**src/rtl/spi_slave.sv**
```systemverilog
// spi_slave: SPI mode-0 slave with TX/RX FIFOs, input synchronizers and sticky error flags.
module spi_slave #(
  parameter int WIDTH = 8,
  parameter int DEPTH = 16
) (
  input  logic             clk,
  input  logic             rst_n,
  input  logic             CS_n,
  input  logic             SCK,
  input  logic             MOSI,
  output logic             MISO,
  input  logic [WIDTH-1:0] TXdata,
  input  logic             writeEn,
  output logic             TXFIFOempty,
  output logic             TXFIFOfull,
  output logic [WIDTH-1:0] RXdata,
  input  logic             readEn,
  output logic             RXFIFOempty,
  output logic             RXFIFOfull,
  output logic             wordDone,
  output logic             doneTransaction,
  output logic             overrun,
  output logic             underrun,
  input  logic             clearErr
);
  localparam int AW = $clog2(DEPTH);
  localparam int CW = $clog2(WIDTH);
  typedef enum logic {IDLE, ACTIVE} state_t;
  state_t state, nextState;
  logic [1:0] csSync, sckSync, mosiSync;
  logic csPrev, sckPrev, csFall, csRise, sckRise, sckFall, active;
  logic [WIDTH-1:0] txShift, rxShift;
  logic [CW-1:0] bitCnt;
  logic reloadPend, wrapRise;
  logic [WIDTH-1:0] txMem [DEPTH];
  logic [WIDTH-1:0] rxMem [DEPTH];
  logic [AW:0] txWp, txRp, rxWp, rxRp;
  logic txLoad, txPop, txPush, rxPop, rxPush;
  // CS_n synchronizer resets low so a select held across reset is not seen as a fresh falling edge
  always_ff @(posedge clk or negedge rst_n)
    if (!rst_n) begin
      csSync <= '0;
      sckSync <= '0;
      mosiSync <= '0;
      csPrev <= 1'b0;
      sckPrev <= 1'b0;
    end else begin
      csSync <= {csSync[0], CS_n};
      sckSync <= {sckSync[0], SCK};
      mosiSync <= {mosiSync[0], MOSI};
      csPrev <= csSync[1];
      sckPrev <= sckSync[1];
    end
  assign csFall = csPrev & ~csSync[1];
  assign csRise = ~csPrev & csSync[1];
  assign sckRise = ~sckPrev & sckSync[1];
  assign sckFall = sckPrev & ~sckSync[1];
  always_ff @(posedge clk or negedge rst_n)
    if (!rst_n) state <= IDLE;
    else state <= nextState;
  always_comb
    nextState = state == IDLE ? (csFall ? ACTIVE : IDLE) : (csRise ? IDLE : ACTIVE);
  always_comb begin
    active = state == ACTIVE;
    MISO = active & txShift[WIDTH-1];
  end
  assign TXFIFOempty = txWp == txRp;
  assign TXFIFOfull = txWp == {~txRp[AW], txRp[AW-1:0]};
  assign RXFIFOempty = rxWp == rxRp;
  assign RXFIFOfull = rxWp == {~rxRp[AW], rxRp[AW-1:0]};
  assign wrapRise = active & sckRise & ~csRise & (bitCnt == CW'(WIDTH - 1));
  assign txLoad = (state == IDLE & csFall) | (active & sckFall & reloadPend);
  assign txPop = txLoad & ~TXFIFOempty;
  assign txPush = writeEn & (~TXFIFOfull | txPop);
  assign rxPop = readEn & ~RXFIFOempty;
  assign rxPush = wordDone & (~RXFIFOfull | rxPop);
  always_ff @(posedge clk) begin
    if (txPush) txMem[txWp[AW-1:0]] <= TXdata;
    if (rxPush) rxMem[rxWp[AW-1:0]] <= rxShift;
  end
  always_ff @(posedge clk or negedge rst_n)
    if (!rst_n) begin
      txWp <= '0;
      txRp <= '0;
      rxWp <= '0;
      rxRp <= '0;
      RXdata <= '0;
    end else begin
      if (txPush) txWp <= txWp + 1'b1;
      if (txPop) txRp <= txRp + 1'b1;
      if (rxPush) rxWp <= rxWp + 1'b1;
      if (rxPop) rxRp <= rxRp + 1'b1;
      if (rxPop) RXdata <= rxMem[rxRp[AW-1:0]];
    end
  // reloadPend marks that the next SCK fall starts a new TX word instead of shifting
  always_ff @(posedge clk or negedge rst_n)
    if (!rst_n) begin
      txShift <= '0;
      rxShift <= '0;
      bitCnt <= '0;
      reloadPend <= 1'b0;
      wordDone <= 1'b0;
      doneTransaction <= 1'b0;
      overrun <= 1'b0;
      underrun <= 1'b0;
    end else begin
      if (txLoad) txShift <= TXFIFOempty ? '0 : txMem[txRp[AW-1:0]];
      else if (active & sckFall) txShift <= {txShift[WIDTH-2:0], 1'b0};
      if (active & sckRise) rxShift <= {rxShift[WIDTH-2:0], mosiSync[1]};
      if (active & csRise) bitCnt <= '0;
      else if (active & sckRise) bitCnt <= wrapRise ? '0 : bitCnt + 1'b1;
      reloadPend <= active & ~csRise & (wrapRise | (reloadPend & ~sckFall));
      wordDone <= wrapRise;
      doneTransaction <= active & csRise;
      overrun <= (wordDone & ~rxPush) | (overrun & ~clearErr);
      underrun <= (txLoad & TXFIFOempty) | (underrun & ~clearErr);
    end
endmodule

```
**config.mk**
```make
export PLATFORM = ihp-sg13g2
export DESIGN_NAME = spi_slave
export DESIGN_NICKNAME = d
export VERILOG_FILES = /design/src/rtl/spi_slave.sv
export SDC_FILE = /design/constraint.sdc
export NUM_CORES = 1
export LEC_CHECK = 0
export BUFFER_PORTS_ARGS = -buffer_cell sg13g2_buf_4
export CAP_MARGIN = 20
export CORE_MARGIN = 30
export CORE_UTILIZATION = 60
export CTS_CLUSTER_SIZE = 4
export DETAILED_ROUTE_END_ITERATION = 6
export PLACE_DENSITY = 0.9
export REMOVE_ABC_BUFFERS = 1
export SYNTH_ARGS = -nofsm -noshare
export SYNTH_HDL_FRONTEND = slang
export SYNTH_SLANG_ARGS = --single-unit
```
**constraint.sdc**
```tcl
create_clock -name clk -period 1.6 [get_ports clk]
set_input_delay 0.08 -clock clk [delete_from_list [all_inputs] [get_ports clk]]
set_output_delay 0.08 -clock clk [all_outputs]
set_load 0.1 [all_outputs]
```
======== Yosys cells after proc, flatten, opt, wreduce, memory -nomap -nowiden ========
Memories as Yosys holds them, arrays and structs flattened. A register that Yosys moved wholly into a read port is not among the register bits.
Index checks and enable logic that the tools add are counted.
operators by class
  bitwise gates (word level) .............. 44
  multiplexer cells ....................... 13
  $add $sub $neg .......................... 5
  equal/unequal tests ..................... 5
  reductions and logical operators ........ 3
operator list
  operator                                     count
  2-to-1 mux 8 bit                             3
  bitwise AND 1 bit                            23
  adder 5 x 1 -> 5 bit, second input constant  4
  == test 5 bit                                4
  inverter 1 bit                               15
  2-to-1 mux 3 bit                             3
  2-to-1 mux 1 bit                             7
  bitwise OR 1 bit                             6
  nonzero test 2 bit                           2
  adder 3 x 1 -> 3 bit, second input constant  1
  == test 3 bit, second input constant         1
  zero test 1 bit                              1
word-level totals
  memories ................................ 2
  bits of input ports ..................... 16
  RAM bits ................................ 256
  bits in registers ....................... 53
  logic and storage cells ................. 90
memories
  memory  words  width  read ports  clocked after Yosys merged registers in  wr ports  RTL line  RTL
  rxMem   16     8      1           1                                        1         36        logic [WIDTH-1:0] rxMem [DEPTH];
  txMem   16     8      1           0                                        1         35        logic [WIDTH-1:0] txMem [DEPTH];

======== Logic depth before layout (Yosys ltp) ========
Gate-level depths: netlist of the first run.
  depth in word-level cells ............... 10
  depth in mapped cells ................... 9

======== Worst setup path before layout of the first run ========
OpenSTA, ideal clock, no wires.
  path type ............................... register to register
  start ................................... register rxRp[0]
  end ..................................... memory rxMem[7][0]
  path slack .............................. 0.318 ns
  stages on the path, launching flop included .. 10
  arrival time ............................ 1.160 ns
  period minus slack after synthesis ...... 1.282 ns
  library setup time ...................... 0.122 ns
  path through ............................ dfrbpq_1 > buf_8 > xnor2_1 > nand4_1 > buf_4 > o21ai_1 > buf_4 > or3_1 > buf_8 > mux2_1
on the way
  word-level cells in the longest chain between the ends .. 7
ends and longest elaborated chain
  element                                   RTL line  RTL
  start, declared                           37        logic [AW:0] txWp, txRp, rxWp, rxRp;
  start signal, assigned                    92        if (rxPop) rxRp <= rxRp + 1'b1;
  == test 5 bit                             69        assign RXFIFOempty = rxWp == rxRp;
  inverter 1 bit                            75        assign rxPop = readEn & ~RXFIFOempty;
  bitwise AND 1 bit                         75
  bitwise OR 1 bit *                        76        assign rxPush = wordDone & (~RXFIFOfull | rxPop);
  bitwise AND 1 bit *                       76
  2-to-1 mux 1 bit *                        79        if (rxPush) rxMem[rxWp[AW-1:0]] <= rxShift;
  2-to-1 mux 1 bit (not written as such) *  79
  end, declared                             36
Every way passes the cells marked *; elsewhere a longest branch is shown, timed or not.

======== Worst setup path after layout of the first run ========
  start ................................... register rxWp[2]
  end ..................................... memory rxMem[13][6]
on the way
  word-level cells in the longest chain between the ends .. 7
ends and longest elaborated chain
  element                                 RTL line  RTL
  start, declared                         37
  start signal, assigned                  91        if (rxPush) rxWp <= rxWp + 1'b1;
  == test 5 bit                           69
  inverter 1 bit                          75
  bitwise AND 1 bit                       75
  bitwise OR 1 bit                        76
  bitwise AND 1 bit                       76
  2-to-1 mux 1 bit                        79
  2-to-1 mux 1 bit (not written as such)  79
Several ways; a longest one is shown, not always the timed one.

==> run_results.csv, run 1 <==
group,metric,value,unit
worst_hold_path,hold_path_depth,4,
timing,period_share,99.07,%
cells_and_area,multi_input_area,10230,um2
worst_setup_path,critPathMaxFanout,8,
global_route,grt_start_max_net_pins,17,
worst_setup_path,longest_individual_stage_delay_on_the_worst_path,260,ps
clocking,number_of_levels_in_the_clock_h_tree,4,
global_route,globalRouteOverflowTotal,0,
timing,max-slew-margin-rel,85.67,%
clocking,cts_tree,"done",
global_route,global_route.usage.metal3,12.37,%
worst_setup_path,worst_r2r_startpoint,"rxWp[2]",
logic_synthesis,post_synthesis_xor_xnor_area_fraction,1.638,%
clocking,cts_buffer_depth,3,
worst_setup_path,timing_worst_setup_path_type,"register to register",
floorplanning,effective_utilization_at_floorplan,60.76,%
worst_setup_path,timing.critical_path.to_type,"register",
timing,fin_worst_skew,10.98,ps
logic_synthesis,syn_area_per_cell,25.89,um2
placement,place_congestion,0.4986,
floorplanning,fp.coreArea,45210,um2
timing,fanout_violations,1,
worst_setup_path,r2r_slack,10,ps
clocking,cts_num_sinks,317,
power_and_ir_drop,sw_frac_of_total,22.36,%
global_route,groute.layer.metal2.usage,25.46,%
power_and_ir_drop,power_density_over_the_cells,984.3,nW/um2
worst_setup_path,number_of_buffer_and_inverter_instances_along_the_worst_setup_path,1,
logic_synthesis,ys_ff_latch,317,
cells_and_area,mostFrequentLayoutCells,"dfrbpq_1, mux2_1, tiehi",
global_route,grt_antenna_before_repair,0,
detailed_routing,metal2_wire_length,30300,um
clocking,cts_made_buffers,97,
worst_setup_path,path_cells,"xnor2_1 > nand4_1 > o21ai_1 > buf_2 > or2_2 > mux2_1",
detailed_routing,vias,9950,
worst_setup_path,reg2regPathDepth,6,
floorplanning,die_width,274.0,um
worst_hold_path,whs_endpoint,"rxRp[0]",
global_route,first_pass_grt_wire_length,80780,um
logic_synthesis,synth_seq_area_share,56.53,%
outcome,run_status,"complete, but fails checks",
global_route,most_used_layer_global_route,"Metal2",
detailed_routing,postRouteAntennaNets,0,
power_and_ir_drop,seqPwrFrac,43.1,%
cells_and_area,fillerInstances,1467,
power_and_ir_drop,cellInternalPower,25.95,mW
timing,max_slew.worst_pin.slew,359.3,ps
global_route,metal4_usage,0.6784,%
logic_synthesis,synth_compound_area_share,1.492,%
timing,shortest_period_the_worst_path_allows,1585,ps
cells_and_area,layout.cell_area.non_filler,33950,um2
logic_synthesis,synth-warning-count,1,
outcome,violated_checks,"max-fanout violations",
worst_setup_path,cp_data_arrival_time,1860,ps
worst_hold_path,hold_path_class,"input pin to register",
logic_synthesis,post_synth_and_or_nand_nor_area_fraction,6.558,%
power_and_ir_drop,p_clk_share,35.8,%
timing,finalSetupViolCount,0,
detailed_routing,routed-wl-metal3,20320,um
worst_hold_path,min-delay-start,"readEn",
power_and_ir_drop,power.ir.vdd_worst,11.84,mV
cells_and_area,synthToLayoutAreaGrowth,23.59,%
floorplanning,row_count,56,
cells_and_area,finalNetCount,1495,
global_route,grt_pass1_vias,10220,
global_route,groute.usage.overall,9.254,%
floorplanning,floorplan.die.height,274.0,um
worst_setup_path,critical_path.reg2reg.endpoint,"rxMem[13][6]",
cells_and_area,post_route_cells_drive_above_1_share,13.46,%
detailed_routing,postRouteWirelength,53860,um
timing,hold_violations,0,
timing,timing.final.max_slew_violations,0,
detailed_routing,route.metal4.wl,3239,um
placement,hpwl,33380,um
detailed_routing,firstDrtPassIters,5,
clocking,insertion_delay,400,ps
detailed_routing,detail_route.wl_per_cell,36.42,um
timing,hold_ws,49.67,ps
placement,placedInstanceArea,29240,um2
cells_and_area,n_antenna_cell,0,
detailed_routing,remaining_drc_errors,0,
power_and_ir_drop,static-leakage-power,1051,nW
logic_synthesis,synth.distinct_cells,35,
logic_synthesis,synthMuxAreaShare,27.43,%
worst_setup_path,crit_family,"simple AND/OR/NAND/NOR gates",
flow_run,max_cap_viol_count,0,
logic_synthesis,cell_area_synth,27470,um2
logic_synthesis,synth_cells,1061,
cells_and_area,leading_cell_type_in_the_layout_fill_and_taps_excluded,"dfrbpq_1",
placement,placement.io_buffers,32,
floorplanning,dieArea,75070,um2
power_and_ir_drop,combPwrFrac,21.1,%
detailed_routing,drt_iter0_markers,698,
power_and_ir_drop,power.switching,7.474,mW
detailed_routing,post_drt_via_cell_ratio,6.728,
timing,fmaxAchievable,0.6309,GHz
logic_synthesis,main_combinational_cell_family_by_area_after_synthesis,"multiplexers",
worst_setup_path,crit_required,1880,ps
floorplanning,pin_count,33,
worst_setup_path,start_kind,"register",
clocking,clk_pin_slew_worst_paths,20,ps
worst_setup_path,timing.critical_path.slowest_stage_cell,"o21ai_1",
clocking,clockRootBuffer,"buf_8",
cells_and_area,register_area,15530,um2
floorplanning,taps_inserted,0,
## cell usage after synthesis (all sizes together)
| cell | number | area share (%) |
|---|---|---|
| a21o | 3 | 0.14 |
| a21oi | 15 | 0.50 |
| a221oi | 6 | 0.32 |
| a22oi | 2 | 0.079 |
| and2 | 6 | 0.20 |
| and3 | 1 | 0.046 |
| and4 | 1 | 0.053 |
| buf | 114 | 5.9 |
| dfrbpq | 317 | 57 |
| inv | 21 | 0.42 |
| mux2 | 281 | 19 |
| mux4 | 64 | 8.9 |
| nand2 | 22 | 0.58 |
| nand2b | 17 | 0.56 |
| nand3 | 26 | 0.86 |
| nand3b | 2 | 0.092 |
| nand4 | 9 | 0.36 |
| nor2 | 55 | 1.7 |
| nor2b | 9 | 0.30 |
| nor3 | 23 | 0.94 |
| nor4 | 8 | 0.40 |
| o21ai | 14 | 0.46 |
| or2 | 7 | 0.23 |
| or3 | 6 | 0.28 |
| tiehi | 1 | 0.026 |
| xnor2 | 18 | 0.95 |
| xor2 | 13 | 0.69 |
## power by group through the flow
stage                     logic [mW]  clock network (mW)  registers, mW
after global routing            7.47                12.3           14.5
final                           7.06                12.0           14.4
after global placement          6.58                   0           14.3
after floorplan                 4.40                   0           15.0
after detailed placement        6.73                   0           14.4
after CTS                       6.97                12.0           14.4
## kinds of logic (layout without fill, tap and decap cells)
kind of cell | after synthesis | count (layout)
multiplexers | 345 | 345
flip-flops | 317 | 317
AND/OR/NAND/NOR | 192 | 192
buffers and inverters | 135 | 298
AO/OA/AOI/OAI | 40 | 40
XOR/XNOR | 31 | 31
other | 1 | 256
## final cells by class
cell class | count | share of cell area, %
inverters | 21 | 0.3420
clock buffers | 97 | 12.89
tie cells | 256 | 5.472
flip-flops and latches | 317 | 45.74
clock inverters | 2 | 0.03741
repair buffers | 178 | 5.397
multi-input cells | 608 | 30.12
## metal layers
layer / vias up / share of wire [%]
Metal4: 0 / 6.0
Metal3: 383 / 38
Metal2: 4872 / 56
Metal1: 4695 / -
Metal5: - / 0
## sequential cells by signal, indices dropped and copies added, names as in the netlist
name and flops:
reloadPend 1, txRp 5, csSync 2, mosiSync 2
bitCnt 3, overrun 1, txShift 8, sckSync 2
doneTransaction 1, active 1, rxRp 5, csPrev 1
rxMem 128, txWp 5, rxShift 8, rxWp 5
sckPrev 1, txMem 128, underrun 1, wordDone 1
RXdata 8
## through the flow
| stage | setup TNS, ps | power [mW] | util [%] | setup WS, ps | cells |
|---|---|---|---|---|---|
| 2_1_floorplan | -297690 | 19.38 | - | -1322 | 1202 |
| 3_3_place_gp | 0 | 20.85 | 64.67 | 26.67 | 1362 |
| 3_5_place_dp | 0 | 21.13 | 64.67 | 0.1363 | 1362 |
| 4_1_cts | 0 | 33.32 | 74.90 | 0.5513 | 1477 |
| 5_1_grt | -6475 | 34.34 | 75.10 | -96.85 | 1479 |
| 6_report | 0 | 33.42 | 75.10 | 14.88 | 1479 |
## repair_timing
item	in CTS	in global routing
gates resized for setup	1	21
hold endpoints to repair	31	0
hold buffers	13	0
setup buffers	3	3
endpoints found under the setup margin	79	159
pin swaps	1	4
## how the worst max path moves through the flow
| stage | from | endpoint | depth (start not counted) |
|---|---|---|---|
| floorplan | rxRp[0] | rxMem[6][0] | 5 |
| global placement | rxRp[0] | RXdata[4] | 6 |
| detailed placement | rxWp[3] | rxMem[0][0] | 6 |
| CTS | rxRp[0] | RXdata[4] | 6 |
| global route | rxRp[1] | rxMem[1][3] | 7 |
| finish | rxWp[2] | rxMem[13][6] | 6 |
## worst register-to-register path, delay by kind of cell (launching register included)
kind / cells / stage delay, ps
compound gates: 1 / 260
flops: 1 / 250
xor+xnor: 1 / 150
mux: 1 / 200
buf+inv: 1 / 210
simple gates: 2 / 400
(Power assumes the default switching activity.)
==> run 2, diff against run 1 <==
--- a/config.mk
+++ b/config.mk
@@ -7,12 +7,15 @@
 export LEC_CHECK = 0
 export BUFFER_PORTS_ARGS = -buffer_cell sg13g2_buf_4
 export CAP_MARGIN = 20
+export CELL_PAD_IN_SITES_DETAIL_PLACEMENT = 0
+export CELL_PAD_IN_SITES_GLOBAL_PLACEMENT = 1
 export CORE_MARGIN = 30
-export CORE_UTILIZATION = 60
+export CORE_UTILIZATION = 54
 export CTS_CLUSTER_SIZE = 4
 export DETAILED_ROUTE_END_ITERATION = 6
-export PLACE_DENSITY = 0.9
+export PLACE_DENSITY = 0.93
 export REMOVE_ABC_BUFFERS = 1
+export SLEW_MARGIN = 20
 export SYNTH_ARGS = -nofsm -noshare
 export SYNTH_HDL_FRONTEND = slang
 export SYNTH_SLANG_ARGS = --single-unit
==> run 2 against run 1 <==
The run still ends with max-fanout violations unresolved; die area is 8.6% higher; via count fell by 8.5%; clock skew shrank 3.0 ps.
==> run_results.csv, run 2 (synthesis results as in run 1) <==
group,metric,value,unit
power_and_ir_drop,power_density_over_the_cells,973.6,nW/um2
worst_setup_path,start_kind,"register",
clocking,cts_made_buffers,97,
floorplanning,die_width,285.6,um
worst_hold_path,hold_path_depth,5,
detailed_routing,remaining_drc_errors,0,
detailed_routing,drt_iter0_markers,484,
detailed_routing,postRouteAntennaNets,0,
clocking,insertion_delay,390,ps
floorplanning,taps_inserted,0,
worst_setup_path,timing.critical_path.slowest_stage_cell,"dfrbpq_1",
timing,fin_worst_skew,7.964,ps
detailed_routing,vias,9107,
detailed_routing,postRouteWirelength,46880,um
cells_and_area,mostFrequentLayoutCells,"dfrbpq_1, mux2_1, tiehi",
worst_setup_path,cp_data_arrival_time,1780,ps
floorplanning,effective_utilization_at_floorplan,54.72,%
floorplanning,floorplan.die.height,285.6,um
flow_run,max_cap_viol_count,0,
outcome,run_status,"complete, but fails checks",
cells_and_area,n_antenna_cell,0,
placement,place_congestion,0.4762,
cells_and_area,post_route_cells_drive_above_1_share,12.88,%
floorplanning,fp.coreArea,50210,um2
placement,hpwl,33510,um
clocking,clockRootBuffer,"buf_8",
global_route,first_pass_grt_wire_length,72340,um
worst_setup_path,crit_required,1870,ps
clocking,number_of_levels_in_the_clock_h_tree,4,
global_route,globalRouteOverflowTotal,0,
cells_and_area,synthToLayoutAreaGrowth,23.54,%
timing,finalSetupViolCount,0,
detailed_routing,firstDrtPassIters,4,
worst_setup_path,longest_individual_stage_delay_on_the_worst_path,220,ps
clocking,cts_buffer_depth,3,
worst_hold_path,whs_endpoint,"overrun",
floorplanning,dieArea,81540,um2
clocking,cts_tree,"done",
timing,fanout_violations,1,
timing,timing.final.max_slew_violations,0,
detailed_routing,detail_route.wl_per_cell,31.61,um
timing,setup_repair_after_global_routing_missed_its_margin,"no",
worst_setup_path,reg2regPathDepth,8,
clocking,cts_num_sinks,317,
power_and_ir_drop,static-leakage-power,1326,nW
global_route,groute.usage.overall,7.596,%
worst_setup_path,worst_path_most_repeated_cell,"buf_2",
floorplanning,pin_count,33,
worst_setup_path,r2r_slack,90,ps
clocking,clk_pin_slew_worst_paths,20,ps
worst_setup_path,critical_path.reg2reg.endpoint,"rxMem[8][3]",
timing,shortest_period_the_worst_path_allows,1509,ps
worst_setup_path,timing_worst_setup_path_type,"register to register",
cells_and_area,leading_cell_type_in_the_layout_fill_and_taps_excluded,"dfrbpq_1",
power_and_ir_drop,power.ir.vdd_worst,21.03,mV
worst_setup_path,path_cells,"xnor2_1 > nand4_1 > o21ai_1 > buf_8 > buf_2 > or3_1 > buf_2 > mux2_1",
cells_and_area,fin_util,67.61,%
worst_hold_path,hold_path_class,"input pin to register",
cells_and_area,finalNetCount,1499,
placement,placement.io_buffers,32,
detailed_routing,post_drt_via_cell_ratio,6.141,
timing,fmaxAchievable,0.6625,GHz
global_route,grt_antenna_before_repair,0,
worst_setup_path,worst_r2r_startpoint,"rxWp[3]",
timing,max-slew-margin-rel,82.24,%
global_route,grt_pass1_vias,9802,
worst_hold_path,min-delay-start,"readEn",
worst_setup_path,critPathMaxFanout,8,
timing,period_share,94.34,%
timing,hold_violations,0,
outcome,violated_checks,"max-fanout violations",
worst_setup_path,timing.critical_path.to_type,"register",
floorplanning,row_count,59,
timing,max_slew.worst_pin.slew,445.2,ps
timing,hold_ws,48.58,ps
global_route,grt_start_max_net_pins,17,
[run 2: cell types whose count changed in the layout (fill, tap and decap cells not counted), sizes merged]
| cell | change |
|---|---|
| buf | +5 |
| dlygate4sd3 | -1 |
[run 2: where the power goes]
| part | switching [mW] | internal [mW] |
|---|---|---|
| logic | 3.13 | 3.75 |
| registers | 0.805 | 13.5 |
| clock network | 3.16 | 8.72 |
| total | 7.09 | 26.0 |
[run 2: metrics by stage]
stage	total power [mW]	cells	area (um2)	setup WS [ps]	TNS, ps
3_3_place_gp	20.96	1371	29310	23.46	0
6_report	33.05	1483	33940	90.58	0
3_5_place_dp	21.12	1371	29310	27.31	0
2_1_floorplan	19.38	1202	27700	-1322	-297690
5_1_grt	34.01	1483	33940	4.654	0
4_1_cts	33.07	1482	33900	7.101	0
[run 2: worst max path at each step]
| stage | startpoint | end | cells past startpoint |
|---|---|---|---|
| 5_1_grt | rxWp[3] | rxMem[13][4] | 7 |
| 3_3_place_gp | rxRp[1] | RXdata[4] | 7 |
| 4_1_cts | rxRp[1] | RXdata[4] | 7 |
| 3_5_place_dp | rxRp[1] | RXdata[4] | 7 |
| 6_report | rxWp[3] | rxMem[8][3] | 8 |
| 2_1_floorplan | rxRp[0] | rxMem[6][0] | 5 |
[run 2: area by class of cell]
class / count / area (um2)
Clock inverter: 2 / 12.70
Inverter: 21 / 116.1
Clock buffer: 97 / 4378
Tie cell: 256 / 1858
Timing Repair Buffer: 182 / 1843
Fill cell: 2039 / 16260
Multi-Input combinational cell: 608 / 10200
Sequential cell: 317 / 15530
[run 2: what timing repair did]
action,4_1_cts,5_1_grt
gates resized for setup,0,9
setup buffers,0,1
setup endpoints to repair,0,25
endpoints found under the hold margin,26,0
hold buffers,12,0
[run 2: critical path: cells and delay by family (launching register included)]
kind            cells  cell delay [ps]
compound gates      1              170
xor+xnor            1              120
buf+inv             3              410
flops               1              220
mux                 1              190
simple gates        2              270
[run 2: per-layer routing]
| layer | global-route usage, % | vias to the layer above | wire length, um |
|---|---|---|---|
| Metal5 | 0 | - | 15 |
| Metal1 | - | 4709 | - |
| Metal3 | 11.25 | 186 | 18860 |
| Metal4 | 0.03156 | 2 | 1132 |
| Metal2 | 20.01 | 4210 | 26870 |
==> run 3, diff against run 2 <==
--- a/config.mk
+++ b/config.mk
@@ -15,6 +15,7 @@
 export DETAILED_ROUTE_END_ITERATION = 6
 export PLACE_DENSITY = 0.93
 export REMOVE_ABC_BUFFERS = 1
+export SETUP_SLACK_MARGIN = 0.15
 export SLEW_MARGIN = 20
 export SYNTH_ARGS = -nofsm -noshare
 export SYNTH_HDL_FRONTEND = slang
==> constraint.sdc (replaced) <==
create_clock -name clk -period 1.5 [get_ports clk]
set_input_delay 0.075 -clock clk [delete_from_list [all_inputs] [get_ports clk]]
set_output_delay 0.075 -clock clk [all_outputs]
set_load 0.1 [all_outputs]
==> run 3 against run 2 <==
The flow still finishes with violations (max-fanout violations); worst setup slack better by 18 ps; sequential share of layout area is 1.3 points lower; clock power is 7% higher; clock skew is 1.5 ps lower; via count is 2.2% higher; non-clock buffer count is 48 higher; clock-buffer cell count stayed put; global-route usage is 0.070 points lower; hold slack better by 15 ps; final cell count is 3.2% higher; critical path type unchanged; highest routed layer is now Metal4.
==> run_results.csv, run 3 (synthesis results as in run 1) <==
group,metric,value,unit
outcome,run_status,"complete, but fails checks",
outcome,violated_checks,"max-fanout violations",
worst_setup_path,critPathCapture,"overrun",
timing,fmaxAchievable,0.7187,GHz
detailed_routing,remaining_drc_errors,0,
clocking,clockRootBuffer,"buf_8",
worst_setup_path,path_cells,"xor2_1 > nand2b_1 > buf_1 > buf_1 > buf_1 > buf_1 > buf_1 > buf_1 > buf_1 > buf_1 > buf_1 > buf_1 > buf_1 > nor2_2 > a22oi_1 > inv_1",
cells_and_area,finalNetCount,1547,
detailed_routing,drt_iter0_markers,463,
timing,hold_ws,63.72,ps
worst_setup_path,timing.critical_path.from,"rxWp[4]",
timing,finalSetupViolCount,0,
floorplanning,die_width,285.6,um
worst_setup_path,timing.critical_path.slowest_stage_cell,"dfrbpq_2",
worst_setup_path,worst_path_most_repeated_cell,"buf_1",
worst_setup_path,start_kind,"register",
detailed_routing,metal2_wire_length,27190,um
worst_setup_path,cp_num_cells,16,
floorplanning,dieArea,81540,um2
timing,max_slew.worst_pin.slew,316.1,ps
clocking,cts_made_buffers,97,
timing,fanout_violations,1,
detailed_routing,postRouteAntennaNets,0,
detailed_routing,detail_route.wl_per_cell,31.14,um
timing,timing.final.max_slew_violations,0,
worst_setup_path,longest_individual_stage_delay_on_the_worst_path,190,ps
placement,placement.io_buffers,32,
floorplanning,fp.coreArea,50210,um2
timing,shortest_period_the_worst_path_allows,1391,ps
worst_setup_path,crit_required,1780,ps
cells_and_area,mostFrequentLayoutCells,"dfrbpq_1, mux2_1, tiehi",
power_and_ir_drop,power.ir.vdd_worst,57.23,mV
clocking,clk_pin_slew_worst_paths,20,ps
clocking,cts_buffer_depth,3,
detailed_routing,post_drt_via_cell_ratio,6.080,
cells_and_area,fin_util,69.72,%
cells_and_area,n_antenna_cell,0,
global_route,first_pass_grt_wire_length,71650,um
clocking,number_of_levels_in_the_clock_h_tree,4,
worst_setup_path,number_of_buffer_and_inverter_instances_along_the_worst_setup_path,12,
floorplanning,taps_inserted,0,
timing,period_share,92.76,%
global_route,grt_start_max_net_pins,17,
global_route,grt_pass1_vias,9924,
cells_and_area,synthToLayoutAreaGrowth,27.40,%
worst_setup_path,critical_path.reg2reg.endpoint,"overrun",
timing,setup_repair_after_global_routing_missed_its_margin,"yes",
worst_setup_path,critPathMaxFanout,2,
floorplanning,row_count,59,
cells_and_area,leading_cell_type_in_the_layout_fill_and_taps_excluded,"dfrbpq_1",
detailed_routing,routed-wl-metal3,18980,um
placement,hpwl,32590,um
placement,placedInstanceArea,29360,um2
clocking,cts_num_sinks,317,
worst_setup_path,crit_family,"buffers and inverters",
worst_setup_path,cp_data_arrival_time,1670,ps
detailed_routing,top_layer_used,"Metal4",
global_route,grt_antenna_before_repair,0,
detailed_routing,firstDrtPassIters,4,
timing,max-slew-margin-rel,87.39,%
detailed_routing,postRouteWirelength,47670,um
worst_hold_path,hold_path_class,"input pin to register",
floorplanning,pin_count,33,
detailed_routing,vias,9309,
timing,fin_worst_skew,6.481,ps
flow_run,max_cap_viol_count,0,
floorplanning,floorplan.die.height,285.6,um
worst_setup_path,reg2regPathDepth,16,
clocking,cts_tree,"done",
detailed_routing,route.metal4.wl,1500,um
power_and_ir_drop,power_density_over_the_cells,1021,nW/um2
cells_and_area,post_route_cells_drive_above_1_share,17.18,%
worst_setup_path,worst_r2r_startpoint,"rxWp[4]",
global_route,globalRouteOverflowTotal,0,
placement,place_congestion,0.4792,
worst_setup_path,timing.critical_path.to_type,"register",
power_and_ir_drop,static-leakage-power,1299,nW
clocking,insertion_delay,390,ps
cells_and_area,layout.cell_area.non_filler,35000,um2
timing,hold_violations,0,
worst_setup_path,r2r_slack,110,ps
global_route,groute.usage.overall,7.526,%
floorplanning,effective_utilization_at_floorplan,54.72,%
worst_setup_path,timing_worst_setup_path_type,"register to register",
==> run 3: cell types whose count changed in the layout (fill, tap and decap cells not counted), sizes merged <==
| cell | before | now |
|---|---|---|
| dlygate4sd3 | 12 | 13 |
| buf | 267 | 314 |
==> run 3: cell type report <==
class,count,area (um2)
Clock inverter,2,12.70
Clock buffer,97,4378
Fill cell,1922,15200
Tie cell,256,1858
Multi-Input combinational cell,608,10240
Timing Repair Buffer,230,2832
Sequential cell,317,15550
Inverter,21,123.4
==> run 3: power by group <==
group | total [mW] | internal [mW] | switching [mW]
Clock | 12.7 | 9.30 | 3.35
Sequential | 15.3 | 14.4 | 0.857
Combinational | 7.81 | 4.37 | 3.44
==> run 3: per-layer routing <==
layer	vias up	GRT usage, %
Metal5	-	0
Metal4	0	0.05260
Metal3	172	11.02
Metal2	4340	19.96
Metal1	4797	-
==> run 3: worst register-to-register path, stage delays in order, from the launching register on <==
cell,delay [ps]
dfrbpq_2,190
xor2_1,130
nand2b_1,90
buf_1,80
buf_1,70
buf_1,60
buf_1,60
buf_1,70
buf_1,70
buf_1,70
buf_1,70
buf_1,60
buf_1,60
buf_1,70
nor2_2,50
a22oi_1,50
inv_1,30
==> run 3: worst min-delay path by stage <==
stage,endpoint,slack [ps],from,cells after the start
after detailed placement,mosiSync[0],180,MOSI,1
final,txMem[9][7],60,TXdata[7],3
after floorplan,csSync[0],110,CS_n,0
after global placement,mosiSync[0],180,MOSI,1
after global routing,txMem[13][7],50,TXdata[7],3
after CTS,txWp[0],20,writeEn,4
==> run 3: repair_timing <==
item / in CTS / in global routing
endpoints found under the setup margin: 217 / 223
pin swaps: 21 / 15
setup buffers: 33 / 13
hold buffers: 13 / 0
gates resized for setup: 42 / 53
endpoints found under the hold margin: 42 / 0
cloned: 0 / 0
==> run 3: stage by stage <==
stage,std cells,total power [mW],TNS (ps),setup WS [ps]
finish,1531,35.74,0,108.6
global route,1531,36.81,0,8.245
CTS,1518,35.60,0,110.0
detailed placement,1373,22.55,-468.1,-111.6
global placement,1372,22.39,-53.14,-9.830
floorplan,1202,20.67,-327470,-1422
